<file path="src/rtl/crc_pkg.sv">
// ---------------------------------------------------------------------------
// crc_pkg
// Shared definitions for the parametrised CRC encoder:
//   - FSM state encodings (S_IDLE / S_SHIFT / S_DONE)
//   - default generator polynomial and LFSR seed
//   - crcSteps(): number of LFSR cycles needed to fold one payload word
// No ports (package).
// ---------------------------------------------------------------------------
package crc_pkg;

  localparam logic [1:0] S_IDLE  = 2'd0;
  localparam logic [1:0] S_SHIFT = 2'd1;
  localparam logic [1:0] S_DONE  = 2'd2;

  // x^4 + x + 1 with the implicit x^4 term dropped
  localparam logic [3:0] CRC_DEFAULT_POLY = 4'h3;
  localparam logic [3:0] CRC_DEFAULT_INIT = 4'h0;

  // Cycles spent in SHIFT for one word
  function automatic int crcSteps(input int dataW, input int bitsPerStep);
    return dataW / bitsPerStep;
  endfunction

endpackage

</file>
<file path="src/rtl/crc_lfsr_step.sv">
// ---------------------------------------------------------------------------
// crc_lfsr_step
// Combinational fold of BITS_PER_STEP payload bits into a CRC register,
// MSB first, using a Galois-style LFSR update.
// Ports:
//   crc_i   in   CRC_W           current CRC value
//   bits_i  in   BITS_PER_STEP   payload bits, bits_i[BITS_PER_STEP-1] first
//   crc_o   out  CRC_W           CRC after folding all bits_i
// ---------------------------------------------------------------------------
module crc_lfsr_step
  import crc_pkg::*;
#(
  parameter int              CRC_W         = 4,
  parameter int              BITS_PER_STEP = 1,
  parameter logic [CRC_W-1:0] POLY         = CRC_W'(CRC_DEFAULT_POLY)
) (
  input  logic [CRC_W-1:0]         crc_i,
  input  logic [BITS_PER_STEP-1:0] bits_i,
  output logic [CRC_W-1:0]         crc_o
);

  // Unrolled chain: each bit sees the CRC left behind by the previous bit
  always_comb begin
    logic [CRC_W-1:0] crcAcc;
    logic             fb;
    crcAcc = crc_i;
    fb     = 1'b0;
    for (int i = BITS_PER_STEP - 1; i >= 0; i--) begin
      fb     = bits_i[i] ^ crcAcc[CRC_W-1];
      crcAcc = {crcAcc[CRC_W-2:0], 1'b0} ^ (fb ? POLY : '0);
    end
    crc_o = crcAcc;
  end

endmodule

</file>
<file path="src/rtl/crc_param_encoder.sv">
// ---------------------------------------------------------------------------
// crc_param_encoder
// Accepts a payload + address on a write strobe, folds the payload through a
// CRC LFSR BITS_PER_STEP bits per cycle (MSB first), then presents
// {payload, crc} and the address to the memory write port with a one-cycle
// data_valid pulse.
// Optional feature macro: CRC_ENC_INBUF_EN adds a one-entry input buffer so
// a new word can be accepted while the current one is still being encoded.
// Ports:
//   clk         in   1              clock, rising edge
//   rst         in   1              asynchronous reset, active low
//   write       in   1              write request
//   data_in     in   DATA_W         payload
//   addr_in     in   ADDR_W         target address
//   busy        out  1              a write this cycle will be ignored
//   data_valid  out  1              data_out/addr_out valid (one-cycle pulse)
//   data_out    out  DATA_W+CRC_W   {payload, crc}
//   addr_out    out  ADDR_W         address of data_out
// ---------------------------------------------------------------------------
module crc_param_encoder
  import crc_pkg::*;
#(
  parameter int               DATA_W        = 8,
  parameter int               CRC_W         = 4,
  parameter logic [CRC_W-1:0] POLY          = CRC_W'(CRC_DEFAULT_POLY),
  parameter logic [CRC_W-1:0] CRC_INIT      = CRC_W'(CRC_DEFAULT_INIT),
  parameter int               ADDR_W        = 4,
  parameter int               BITS_PER_STEP = 1
) (
  input  logic                    clk,
  input  logic                    rst,
  input  logic                    write,
  input  logic [DATA_W-1:0]       data_in,
  input  logic [ADDR_W-1:0]       addr_in,
  output logic                    busy,
  output logic                    data_valid,
  output logic [DATA_W+CRC_W-1:0] data_out,
  output logic [ADDR_W-1:0]       addr_out
);

  localparam int STEPS = crcSteps(DATA_W, BITS_PER_STEP);
  localparam int CNT_W = $clog2(STEPS + 1);

  if ((DATA_W % BITS_PER_STEP) != 0) begin : g_bad_step
    $error("BITS_PER_STEP must divide DATA_W");
  end

  logic [1:0]              state_q, state_d;
  logic [CNT_W-1:0]        cnt_q;
  logic [CRC_W-1:0]        crc_q;
  logic [DATA_W-1:0]       data_q;
  logic [DATA_W-1:0]       shift_q;
  logic [ADDR_W-1:0]       addr_q;
  logic                    valid_q;
  logic [DATA_W+CRC_W-1:0] dataOut_q;
  logic [ADDR_W-1:0]       addrOut_q;
  logic [CRC_W-1:0]        crcNext;

  logic                    load;
  logic [DATA_W-1:0]       loadData;
  logic [ADDR_W-1:0]       loadAddr;

  crc_lfsr_step #(
    .CRC_W        (CRC_W),
    .BITS_PER_STEP(BITS_PER_STEP),
    .POLY         (POLY)
  ) u_step (
    .crc_i (crc_q),
    .bits_i(shift_q[DATA_W-1 -: BITS_PER_STEP]),
    .crc_o (crcNext)
  );

`ifdef CRC_ENC_INBUF_EN
  logic              bufValid_q;
  logic [DATA_W-1:0] bufData_q;
  logic [ADDR_W-1:0] bufAddr_q;
  logic              bufCapture;
  logic              bufRelease;
`endif

  // Next-state logic. 'load' starts a new word from whichever source
  // (host write or buffered word) is selected for this cycle.
  always_comb begin
    state_d  = state_q;
    load     = 1'b0;
    loadData = data_in;
    loadAddr = addr_in;
`ifdef CRC_ENC_INBUF_EN
    bufCapture = 1'b0;
    bufRelease = 1'b0;
`endif
    case (state_q)
      S_IDLE: begin
        if (write) load = 1'b1;
      end
      S_SHIFT: begin
        if (cnt_q == CNT_W'(STEPS - 1)) state_d = S_DONE;
`ifdef CRC_ENC_INBUF_EN
        if (write && !bufValid_q) bufCapture = 1'b1;
`endif
      end
      S_DONE: begin
`ifdef CRC_ENC_INBUF_EN
        // Buffered word has priority; a write now is ignored (busy is high)
        if (bufValid_q) begin
          load       = 1'b1;
          loadData   = bufData_q;
          loadAddr   = bufAddr_q;
          bufRelease = 1'b1;
        end else if (write) begin
          load = 1'b1;
        end else begin
          state_d = S_IDLE;
        end
`else
        state_d = S_IDLE;
`endif
      end
      default: state_d = S_IDLE;
    endcase
    if (load) state_d = S_SHIFT;
  end

  // Word registers and LFSR. The shift copy feeds the step from its MSB
  // end so the original payload stays intact for data_out.
  always_ff @(posedge clk or negedge rst) begin
    if (!rst) begin
      state_q <= S_IDLE;
      cnt_q   <= '0;
      crc_q   <= '0;
      data_q  <= '0;
      shift_q <= '0;
      addr_q  <= '0;
    end else begin
      state_q <= state_d;
      if (load) begin
        data_q  <= loadData;
        shift_q <= loadData;
        addr_q  <= loadAddr;
        crc_q   <= CRC_INIT;
        cnt_q   <= '0;
      end else if (state_q == S_SHIFT) begin
        crc_q   <= crcNext;
        shift_q <= shift_q << BITS_PER_STEP;
        cnt_q   <= cnt_q + CNT_W'(1);
      end
    end
  end

  // Output registers: only DONE updates them, so they hold between words
  always_ff @(posedge clk or negedge rst) begin
    if (!rst) begin
      valid_q   <= 1'b0;
      dataOut_q <= '0;
      addrOut_q <= '0;
    end else begin
      valid_q <= (state_q == S_DONE);
      if (state_q == S_DONE) begin
        dataOut_q <= {data_q, crc_q};
        addrOut_q <= addr_q;
      end
    end
  end

`ifdef CRC_ENC_INBUF_EN
  always_ff @(posedge clk or negedge rst) begin
    if (!rst) begin
      bufValid_q <= 1'b0;
      bufData_q  <= '0;
      bufAddr_q  <= '0;
    end else if (bufRelease) begin
      bufValid_q <= 1'b0;
    end else if (bufCapture) begin
      bufValid_q <= 1'b1;
      bufData_q  <= data_in;
      bufAddr_q  <= addr_in;
    end
  end

  assign busy = bufValid_q;
`else
  assign busy = (state_q != S_IDLE);
`endif

  assign data_valid = valid_q;
  assign data_out   = dataOut_q;
  assign addr_out   = addrOut_q;

endmodule
</file>
<file path="config.mk">
export PLATFORM = ihp-sg13g2
export DESIGN_NAME = crc_param_encoder
export DESIGN_NICKNAME = d
export VERILOG_FILES = /design/src/rtl/crc_pkg.sv /design/src/rtl/crc_lfsr_step.sv /design/src/rtl/crc_param_encoder.sv
export SDC_FILE = /design/constraint.sdc
export NUM_CORES = 1
export LEC_CHECK = 0
export ABC_AREA = 1
export BUFFER_PORTS_ARGS = -buffer_cell sg13g2_buf_2
export CORE_MARGIN = 20
export CORE_UTILIZATION = 40
export DETAILED_ROUTE_END_ITERATION = 16
export PLACE_DENSITY_LB_ADDON = 0.25
export SLEW_MARGIN = 30
export SYNTH_ARGS = -nofsm -noshare
export SYNTH_HDL_FRONTEND = slang
export SYNTH_SLANG_ARGS = --single-unit
</file>
<file path="constraint.sdc">
create_clock -name clk -period 0.9 [get_ports clk]
set_input_delay 0.045 -clock clk [delete_from_list [all_inputs] [get_ports clk]]
set_output_delay 0.045 -clock clk [all_outputs]
set_load 0.02 [all_outputs]
</file>
==> impl_results.md, run 1 <==
* Synth area leaders: dfrbpq_1, a21oi_1, nor2_1, o21ai_1, nand2_1
* Least-Margin Pin Slew at 0.197 ns
* # rows at 23
* Die width at 133 um
* Hold depth at 3
* Share of cells above drive strength 1 at 24.7%
* Routability cong. at 0.493
* Final core utilization at 52.5%
* Vias at 1403
* Final setup viols at 0
* Tap cells at 0
* Post-synthesis cell count at 187
* Largest net degree at the start of global routing at 9
* Placed cell count at 232
* Worst Path Required at 1.01 ns
* Top cell type's share of synthesized area at 66.2%
* Number of remaining DRC errors at 0
* Max Freq at 1.19 GHz
* Post-route Metal2 wirelength at 2850 um
* GRT Overall Usage at 4.57%
* Clock-pin slew on the worst setup and hold paths at 0.05 ns
* Hold WS at 0.00817 ns
* Yosys warnings at 1
* Hold crit path type: primary input to register
* CTS root buf: buf_4
* Clock insertion delay at the later pin of the skew report at 0.23 ns
* Post-synth cell types at 18
* Antenna violations before repair at 0
* Dominant cell type by area after synthesis: dfrbpq_1
* DP HPWL at 4250 um
* Clock Tree Buf Depth at 2
* Syn Nets at 202
* Vias in the first global route at 1449
* Worst setup SP type: register
* Final setup TNS at 0 ns
* Antenna cells at 0
* CP Capture Type: register
* Skew final at 0.00558 ns
* Initial Utilization at 43.2%
* Top-count cell post-synth: dfrbpq_1
* WL/cell at 21.7 um
* Uppermost layer routed: Metal4
* Arrival @ worst endpoint at 0.95 ns
* Detail Route Antenna Nets at 0
* Total Routed Length at 5530 um
* Fin area at 4230 um^2
* Avg Cell Area, Syn at 18.6 um^2
* Post-synth top cells: dfrbpq_1, nor2_1, a21oi_1
* Post-Layout Cell Count at 255
* Vias per cell at 5.50
* Reg2Reg Depth at 6
* Post-DP Area at 3920 um^2
* Final Cycle Share at 93.3%
* Total congestion overflow at 0
* Run status: finished, final reports clean
* Slew Limit Headroom at 92.1%
* I/O Buffers at 32
* Core Box Area at 8050 um^2
* Max-cap viol count at 0
* Global-route wire length before repair at 8760 um
* Main synth FF type: dfrbpq_1
* I/O pin total at 33
* CP Max Fanout at 6
* RSZ-0062 raised after global routing: no
* Detailed Route Iter0 Violations at 94
* Drt first pass iters at 4
* Nets at 271
* Area grow syn2layout at 21.7%
* Post-Syn Area at 3480 um^2
* Register area share after synthesis at 66.2%
* H-Tree Depth at 3
* CTS Sinks at 47
* Die H at 133 um
* Max-fanout violation count at 0
* Hold Vio Cnt, Final at 0
* Max-slew violations at 0
* LEAKAGE at 261 nW
* Metal3 wire len at 2620 um
* Die ar. at 17700 um^2
* WS Path Type: register to register
* CTS tree: built
* Post-route minimum period at 0.840 ns
* Routed wl Metal4 at 62 um
* Worst IR drop on VDD at 16900 uV
* #FFs+latches synth at 47
* Fill count at 469
* Pwr dens at 1580 nW/um^2
* CTS buffer count at 9
## placed cells by master (no fill, tap or decap), drive strengths merged
| cell type | n |
|---|---|
| nor2b | 1 |
| nand2 | 25 |
| nor2 | 30 |
| nand3 | 4 |
| buf | 65 |
| dfrbpq | 47 |
| inv | 25 |
| dlygate4sd3 | 8 |
| nor3 | 2 |
| a21oi | 25 |
| o21ai | 18 |
| mux2 | 5 |
## worst paths after layout
path / slack [ns] / from / end
max in group asynchronous: 0.55 / rst / addr_q[3]
min in group asynchronous: 0.07 / rst / cnt_q[3]
min reg2reg: 0.29 / crc_q[2] / crc_q[3]
min: 0.008 / data_in[1] / data_q[1]
max reg2reg: 0.06 / state_q[0] / cnt_q[1]
max: 0.06 / state_q[0] / cnt_q[1]
## layer usage
metal   global-route usage [%]  vias up
Metal4                       0        0
Metal3                    7.55       12
Metal1                       -      775
Metal2                    11.2      616
Metal5                       0        -
## layout make-up
cell class	instances	area (um^2)	share of cell area [%]
Clock buffer	9	131	3.09
Clock inverter	1	5.44	0.129
Inverter	24	136	3.22
Multi-Input combinational cell	110	971	22.9
Sequential cell	47	2300	54.5
Timing Repair Buffer	64	684	16.2
## stage by stage
stage / setup WS (ns) / total power, W
floorplan: 0.114 / 0.00531
CTS: 0.0237 / 0.00673
global route: 0.0115 / 0.00708
detailed placement: 0.0416 / 0.00593
global placement: 0.0469 / 0.00590
finish: 0.0600 / 0.00670
## where the power goes
part	switching [W]	internal, W
sequential	0.000267	0.00402
clock	0.000411	0.000370
combinational	0.000928	0.000708
total	0.00161	0.00509
## registers in the layout (all words and copies together) (netlist names)
register,flops
state_q,2
data_out,12
shift_q,8
addr_q,4
data_valid,1
crc_q,4
cnt_q,4
addr_out,4
data_q,8
## worst max-delay path, stage by stage, from the launching register on
cell and delay, ns:
dfrbpq_2 0.21, nor2_2 0.09, nand2_2 0.13, buf_1 0.11, buf_1 0.08, a21oi_1 0.06, nor3_1 0.04
## repair_timing
| item | CTS | global route |
|---|---|---|
| gates resized for setup | 0 | 2 |
| setup buffers | 0 | 5 |
| hold buffers | 6 | 2 |
| endpoints found under the hold margin | 8 | 2 |
| setup endpoints to repair | 0 | 20 |
## kinds of logic (layout without fill, tap and decap cells)
kind of cell	Yosys count	in the layout	share of synthesized area [%]
AND/OR/NAND/NOR	62	62	13.8
flip-flops	47	47	66.2
AO/OA/AOI/OAI	43	43	11.4
buffers and inverters	30	98	5.95
multiplexers	5	5	2.61
(Power assumes the default switching activity.)
==> run 2: changes to the inputs <==
- ABC_AREA: 1 -> default
==> run 2 against run 1 <==
- clock power rose by 2.7%
- global-route usage up 0.13 points
- total power is 5.6% higher
- register-to-register slack about the same
- combinational power up 16%
- critical path depth decreased by 2
- clock skew fell by 0.0017 ns
- critical endpoint is now shift_q[5]
- highest routed layer unchanged
==> impl_results.md, run 2 <==
* Post-synth cell types at 22 (was 18)
* Placed cell count at 184 (was 232)
* Total congestion overflow at 0 (unchanged)
* GRT Overall Usage at 4.70% (was 4.57%)
* Top cell type's share of synthesized area at 64.8% (was 66.2%)
* Arrival @ worst endpoint at 0.97 ns (was 0.95 ns)
* Crit path largest cell delay at 0.21 ns (about the same)
* Worst setup SP type: register (unchanged)
* Post-DP Area at 3940 um^2 (was 3920 um^2)
* Metal3 wire len at 2310 um (was 2620 um)
* I/O pin total at 33 (unchanged)
* Avg Cell Area, Syn at 25.5 um^2 (was 18.6 um^2)
* Family with the most delay on the worst path: multiplexers (was simple AND/OR/NAND/NOR gates)
* Max reg flops at 12 (unchanged)
* Post-Layout Cell Count at 207 (was 255)
* Buf/Inv on CP at 1 (was 2)
* Post-route Metal2 wirelength at 3340 um (was 2850 um)
* Share of cells above drive strength 1 at 32.4% (was 24.7%)
* Cell chain of the critical path: nand2b_2, buf_4, mux2_1, mux2_2 (was nor2_2, nand2_2, buf_1, buf_1, a21oi_1, nor3_1)
* Antenna violations before repair at 0 (unchanged)
* Yosys warnings at 1 (unchanged)
* Die width at 134 um (was 133 um)
* Fill count at 465 (was 469)
* Worst Path Required at 1.02 ns (was 1.01 ns)
* Crit-path slowest cell: dfrbpq_2 (unchanged)
* Least-Margin Pin Slew at 0.210 ns (was 0.197 ns)
* Commonest non-fill, non-tap cells in the layout: dfrbpq_1, buf_2, mux2_1 (was dfrbpq_1, buf_2, nor2_1)
* Hold crit path type: primary input to register (unchanged)
* WS Path Type: register to register (unchanged)
* Antenna cells at 0 (unchanged)
* Routability cong. at 0.477 (was 0.493)
* I/O Buffers at 32 (unchanged)
* Final setup TNS at 0 ns (unchanged)
* Die H at 134 um (was 133 um)
* Max-slew violations at 0 (unchanged)
* Area grow syn2layout at 20.7% (was 21.7%)
* Clock insertion delay at the later pin of the skew report at 0.23 ns (about the same)
* Global-route wire length before repair at 9020 um (was 8760 um)
* Skew final at 0.00391 ns (was 0.00558 ns)
* Max-fanout violation count at 0 (unchanged)
* Hold Vio Cnt, Final at 0 (unchanged)
* Max-cap viol count at 0 (unchanged)
* Total Routed Length at 5680 um (was 5530 um)
* Largest net degree at the start of global routing at 9 (unchanged)
* FF-to-FF setup slack at 0.05 ns (was 0.06 ns)
* Fin area at 4290 um^2 (was 4230 um^2)
* Main synth FF type: dfrbpq_1 (unchanged)
* Crit path launch: state_q[1] (was state_q[0])
* CP Max Fanout at 5 (was 6)
* PnR worst setup slack at 0.0460 ns (was 0.0600 ns)
* #FFs+latches synth at 47 (unchanged)
* Tap cells at 0 (unchanged)
* Number of remaining DRC errors at 0 (unchanged)
* CTS Sinks at 47 (unchanged)
* Run status: finished, final reports clean (unchanged)
* Total power at 0.00708 W (was 0.00670 W)
* # rows at 24 (was 23)
* Hold path startpoint: data_in[1] (unchanged)
* Final Cycle Share at 94.9% (was 93.3%)
* Top-count cell post-synth: dfrbpq_1 (unchanged)
* Vias in the first global route at 1350 (was 1449)
* DP Worst Slack at -0.00806 ns (was 0.0416 ns)
* Commonest non-fill, non-tap cell in the layout: dfrbpq_1 (unchanged)
* Synth area leaders: dfrbpq_1, mux2_1, mux2_2, o21ai_1, nand2_1 (was dfrbpq_1, a21oi_1, nor2_1, o21ai_1, nand2_1)
* Post-synth top cells: dfrbpq_1, mux2_1, nand2_1, o21ai_1 (was dfrbpq_1, nor2_1, a21oi_1)
* Multi-input logic area at 1150 um^2 (was 971 um^2)
* Clock Tree Buf Depth at 2 (unchanged)
* Clock-pin slew on the worst setup and hold paths at 0.04 ns (was 0.05 ns)
* Die ar. at 18000 um^2 (was 17700 um^2)
* Nets at 223 (was 271)
* CTS tree: built (unchanged)
* Detail Route Antenna Nets at 0 (unchanged)
* Post-route minimum period at 0.854 ns (was 0.840 ns)
* CP Capture Type: register (unchanged)
* Max Freq at 1.17 GHz (was 1.19 GHz)
* H-Tree Depth at 3 (unchanged)
* Post-Syn Area at 3550 um^2 (was 3480 um^2)
* Slew Limit Headroom at 91.6% (was 92.1%)
* Vias at 1229 (was 1403)
* Drt first pass iters at 4 (unchanged)
* RSZ-0062 raised after global routing: no (unchanged)
* Worst IR drop on VDD at 8600 uV (was 16900 uV)
* Pwr dens at 1650 nW/um^2 (was 1580 nW/um^2)
* WL/cell at 27.4 um (was 21.7 um)
* Routed wl Metal4 at 25 um (was 62 um)
* CTS buffer count at 9 (unchanged)
* Post-synthesis cell count at 139 (was 187)
* Core Box Area at 8490 um^2 (was 8050 um^2)
* DP HPWL at 4310 um (was 4250 um)
* LEAKAGE at 290 nW (was 261 nW)
* Initial Utilization at 41.8% (was 43.2%)
* Syn Nets at 154 (was 202)
* Vias per cell at 5.94 (was 5.50)
* Reg-to-reg startpoint: state_q[1] (was state_q[0])
* Register area share after synthesis at 64.8% (was 66.2%)
* Detailed Route Iter0 Violations at 73 (was 94)
* Register area at 2310 um^2 (was 2300 um^2)
* Final setup viols at 0 (unchanged)
* CTS root buf: buf_4 (unchanged)
* Dominant cell type by area after synthesis: dfrbpq_1 (unchanged)
## run 2: cell count changes after synthesis, moves of 3 or more
cell	change
a21o_1	+4
a21oi_1	-19
inv_1	-17
mux2_1	+31
mux2_2	+6
nand2_1	-14
nand2_2	-3
nor2_1	-28
o21ai_1	-11
## run 2: layer usage
metal	GRT usage [%]	share of wire (%)	vias to the layer above
Metal1	-	-	656
Metal2	13.3	59	567
Metal3	6.39	41	6
Metal4	0	0.44	0
Metal5	0	0	-
## run 2: kinds of logic after synthesis
family | count (synthesis) | synth area share (%)
mux | 42 | 21.8
flops | 47 | 64.8
buf+inv | 12 | 3.01
xor+xnor | 2 | 0.818
simple gates | 20 | 5.06
compound gates | 16 | 4.50
## run 2: layout make-up
class	count	share of cell area, %
timing repair buffer	64	15.4
clock inverter	1	0.127
inverter	6	0.762
clock buffer	9	3.05
sequential	47	53.8
multi-input combinational	80	26.8
## run 2: repair_timing
action,in CTS,in global routing
hold buffers,4,4
endpoints found under the setup margin,7,29
hold endpoints to repair,4,4
setup buffers,0,5
gates resized for setup,2,8
## run 2: per-stage QoR
| stage | hold slack [ns] | util, % |
|---|---|---|
| finish | 0.0217 | 50.5 |
| global route | 0.00727 | 50.5 |
| CTS | 0.000759 | 48.8 |
| detailed placement | 0.237 | 46.4 |
| global placement | 0.236 | 46.4 |
| floorplan | 0.142 | - |
## run 2: final timing paths
check                           cells past startpoint          end
worst max register to register                      4   shift_q[5]
max in group asynchronous                           2  data_out[0]
min in group asynchronous                           1     crc_q[0]
worst max-delay path                                4   shift_q[5]
worst min-delay path                                2    data_q[1]
worst min register to register                      1   state_q[1]
## run 2: power breakdown
part | internal, W | switching [W] | total [W]
Sequential | 0.00404 | 0.000330 | 0.00437
Combinational | 0.00112 | 0.000785 | 0.00191
Clock | 0.000370 | 0.000432 | 0.000802
==> run 3: changes to the inputs <==
- RECOVER_POWER: default -> 50
- SLEW_MARGIN: 30 -> default
==> run 3 against run 2 <==
- first-iteration DRC count shrank 5.5%
- highest routed layer unchanged
- total power shrank 0.39%
- combinational power is essentially flat
- via count shrank 0.16%
- non-clock buffer count is the same
- flip-flop and latch count is the same
- clock-buffer cell count is the same
- critical endpoint unchanged
==> impl_results.md, run 3 (synthesized netlist as in run 2, its figures left out) <==
* Max-slew violations at 0 (unchanged)
* Final Cycle Share at 94.9% (about the same)
* Drt first pass iters at 4 (unchanged)
* Vias per cell at 5.93 (was 5.94)
* Clock Tree Buf Depth at 2 (unchanged)
* Vias at 1227 (was 1229)
* Run status: finished, final reports clean (unchanged)
* Least-Margin Pin Slew at 0.210 ns (about the same)
* Register area at 2310 um^2 (unchanged)
* Max-fanout violation count at 0 (unchanged)
* Max-cap viol count at 0 (unchanged)
* DP HPWL at 4310 um (unchanged)
* Tap cells at 0 (unchanged)
* FF-to-FF setup slack at 0.05 ns (about the same)
* Antenna violations before repair at 0 (unchanged)
* Crit path largest cell delay at 0.21 ns (about the same)
* Vias in the first global route at 1350 (unchanged)
* Hold WS at 0.0212 ns (was 0.0217 ns)
* CTS Sinks at 47 (unchanged)
* Worst Path Required at 1.02 ns (about the same)
* Buf/Inv on CP at 1 (unchanged)
* PnR worst setup slack at 0.0459 ns (was 0.0460 ns)
* Post-route minimum period at 0.854 ns (about the same)
* Number of remaining DRC errors at 0 (unchanged)
* Die ar. at 18000 um^2 (unchanged)
* Hold crit path type: primary input to register (unchanged)
* Worst setup SP type: register (unchanged)
* Largest net degree at the start of global routing at 9 (unchanged)
* Arrival @ worst endpoint at 0.97 ns (about the same)
* WL/cell at 27.4 um (about the same)
* Nets at 223 (unchanged)
* Multi-input logic area at 1150 um^2 (unchanged)
* Core Box Area at 8490 um^2 (unchanged)
* GRT Overall Usage at 4.70% (unchanged)
* CTS tree: built (unchanged)
* I/O pin total at 33 (unchanged)
* Fin area at 4250 um^2 (was 4290 um^2)
* Clock-pin slew on the worst setup and hold paths at 0.04 ns (about the same)
* Hold Vio Cnt, Final at 0 (unchanged)
* I/O Buffers at 32 (unchanged)
* WS Path Type: register to register (unchanged)
* # rows at 24 (unchanged)
* Crit-path slowest cell: dfrbpq_2 (unchanged)
* Initial Utilization at 41.8% (unchanged)
* Die width at 134 um (unchanged)
* Cell chain of the critical path: nand2b_2, buf_4, mux2_1, mux2_2 (unchanged)
* Commonest non-fill, non-tap cell in the layout: dfrbpq_1 (unchanged)
* Final setup viols at 0 (unchanged)
* Die H at 134 um (unchanged)
* Worst IR drop on VDD at 8600 uV (about the same)
* LEAKAGE at 291 nW (was 290 nW)
* CP Max Fanout at 5 (unchanged)
* Max reg flops at 12 (unchanged)
* Pwr dens at 1660 nW/um^2 (was 1650 nW/um^2)
* CTS root buf: buf_4 (unchanged)
* Skew final at 0.00390 ns (was 0.00391 ns)
* Antenna cells at 0 (unchanged)
* Detail Route Antenna Nets at 0 (unchanged)
* Total Routed Length at 5670 um (was 5680 um)
* Family with the most delay on the worst path: multiplexers (unchanged)
* Post-DP Area at 3940 um^2 (unchanged)
* Fill count at 470 (was 465)
* RSZ-0062 raised after global routing: no (unchanged)
* Final core utilization at 50.1% (was 50.5%)
* Max Freq at 1.17 GHz (about the same)
* DP Worst Slack at -0.00806 ns (unchanged)
* Slew Limit Headroom at 91.6% (about the same)
* Final setup TNS at 0 ns (unchanged)
* Area grow syn2layout at 19.7% (was 20.7%)
* CTS buffer count at 9 (unchanged)
* Detailed Route Iter0 Violations at 69 (was 73)
* Clock insertion delay at the later pin of the skew report at 0.23 ns (about the same)
* CP Capture Type: register (unchanged)
* Share of cells above drive strength 1 at 26.6% (was 32.4%)
* H-Tree Depth at 3 (unchanged)
* Commonest non-fill, non-tap cells in the layout: dfrbpq_1, mux2_1, buf_2 (was dfrbpq_1, buf_2, mux2_1)
* Global-route wire length before repair at 9020 um (unchanged)
* Routability cong. at 0.477 (unchanged)
* Total congestion overflow at 0 (unchanged)
## run 3: cell count changes in the layout (fill, tap and decap cells not counted)
cell   before  now
buf_8       2    1
buf_1      12   24
buf_2      39   28
## run 3: area by class of cell
type | count | area share [%]
Inverter | 6 | 0.768
Timing Repair Buffer | 64 | 14.7
Clock inverter | 1 | 0.128
Multi-Input combinational cell | 80 | 27.1
Clock buffer | 9 | 3.07
Sequential cell | 47 | 54.2
## run 3: where the power goes
group	switching [W]	internal (W)	total [W]
clock	0.000433	0.000370	0.000804
combinational	0.000784	0.00110	0.00188
sequential	0.000328	0.00404	0.00437
## run 3: worst paths after layout
path                       startpoint          to  cells after the start
setup reg to reg           state_q[1]  shift_q[5]                      4
min in group asynchronous         rst    crc_q[0]                      1
hold reg to reg              cnt_q[3]  state_q[1]                      1
setup / recovery           state_q[1]  shift_q[5]                      4
max in group asynchronous         rst    cnt_q[2]                      3
hold / removal             data_in[1]   data_q[1]                      2
## run 3: timing repair
| action | CTS | global route |
|---|---|---|
| hold buffers | 4 | 4 |
| hold endpoints to repair | 4 | 4 |
| setup buffers | 0 | 5 |
| gates cloned | 0 | 0 |
| gates resized for setup | 2 | 8 |
| setup endpoints to repair | 7 | 29 |
## run 3: stage by stage
stage	total power, W	std cells
floorplan	0.00560	139
global placement	0.00609	184
detailed placement	0.00619	184
CTS	0.00702	198
global route	0.00738	207
finish	0.00705	207
## run 3: worst reg2reg max path, stage delays in order (launching register included)
cell,delay (ns)
dfrbpq_2,0.21
nand2b_2,0.12
buf_4,0.12
mux2_1,0.16
mux2_2,0.13
## run 3: per-layer routing
| layer | part of all wire [%] | wire length (um) | GRT usage, % |
|---|---|---|---|
| Metal5 | 0 | 0 | 0 |
| Metal4 | 0.44 | 25 | 0 |
| Metal3 | 41 | 2310 | 6.39 |
| Metal2 | 59 | 3340 | 13.3 |
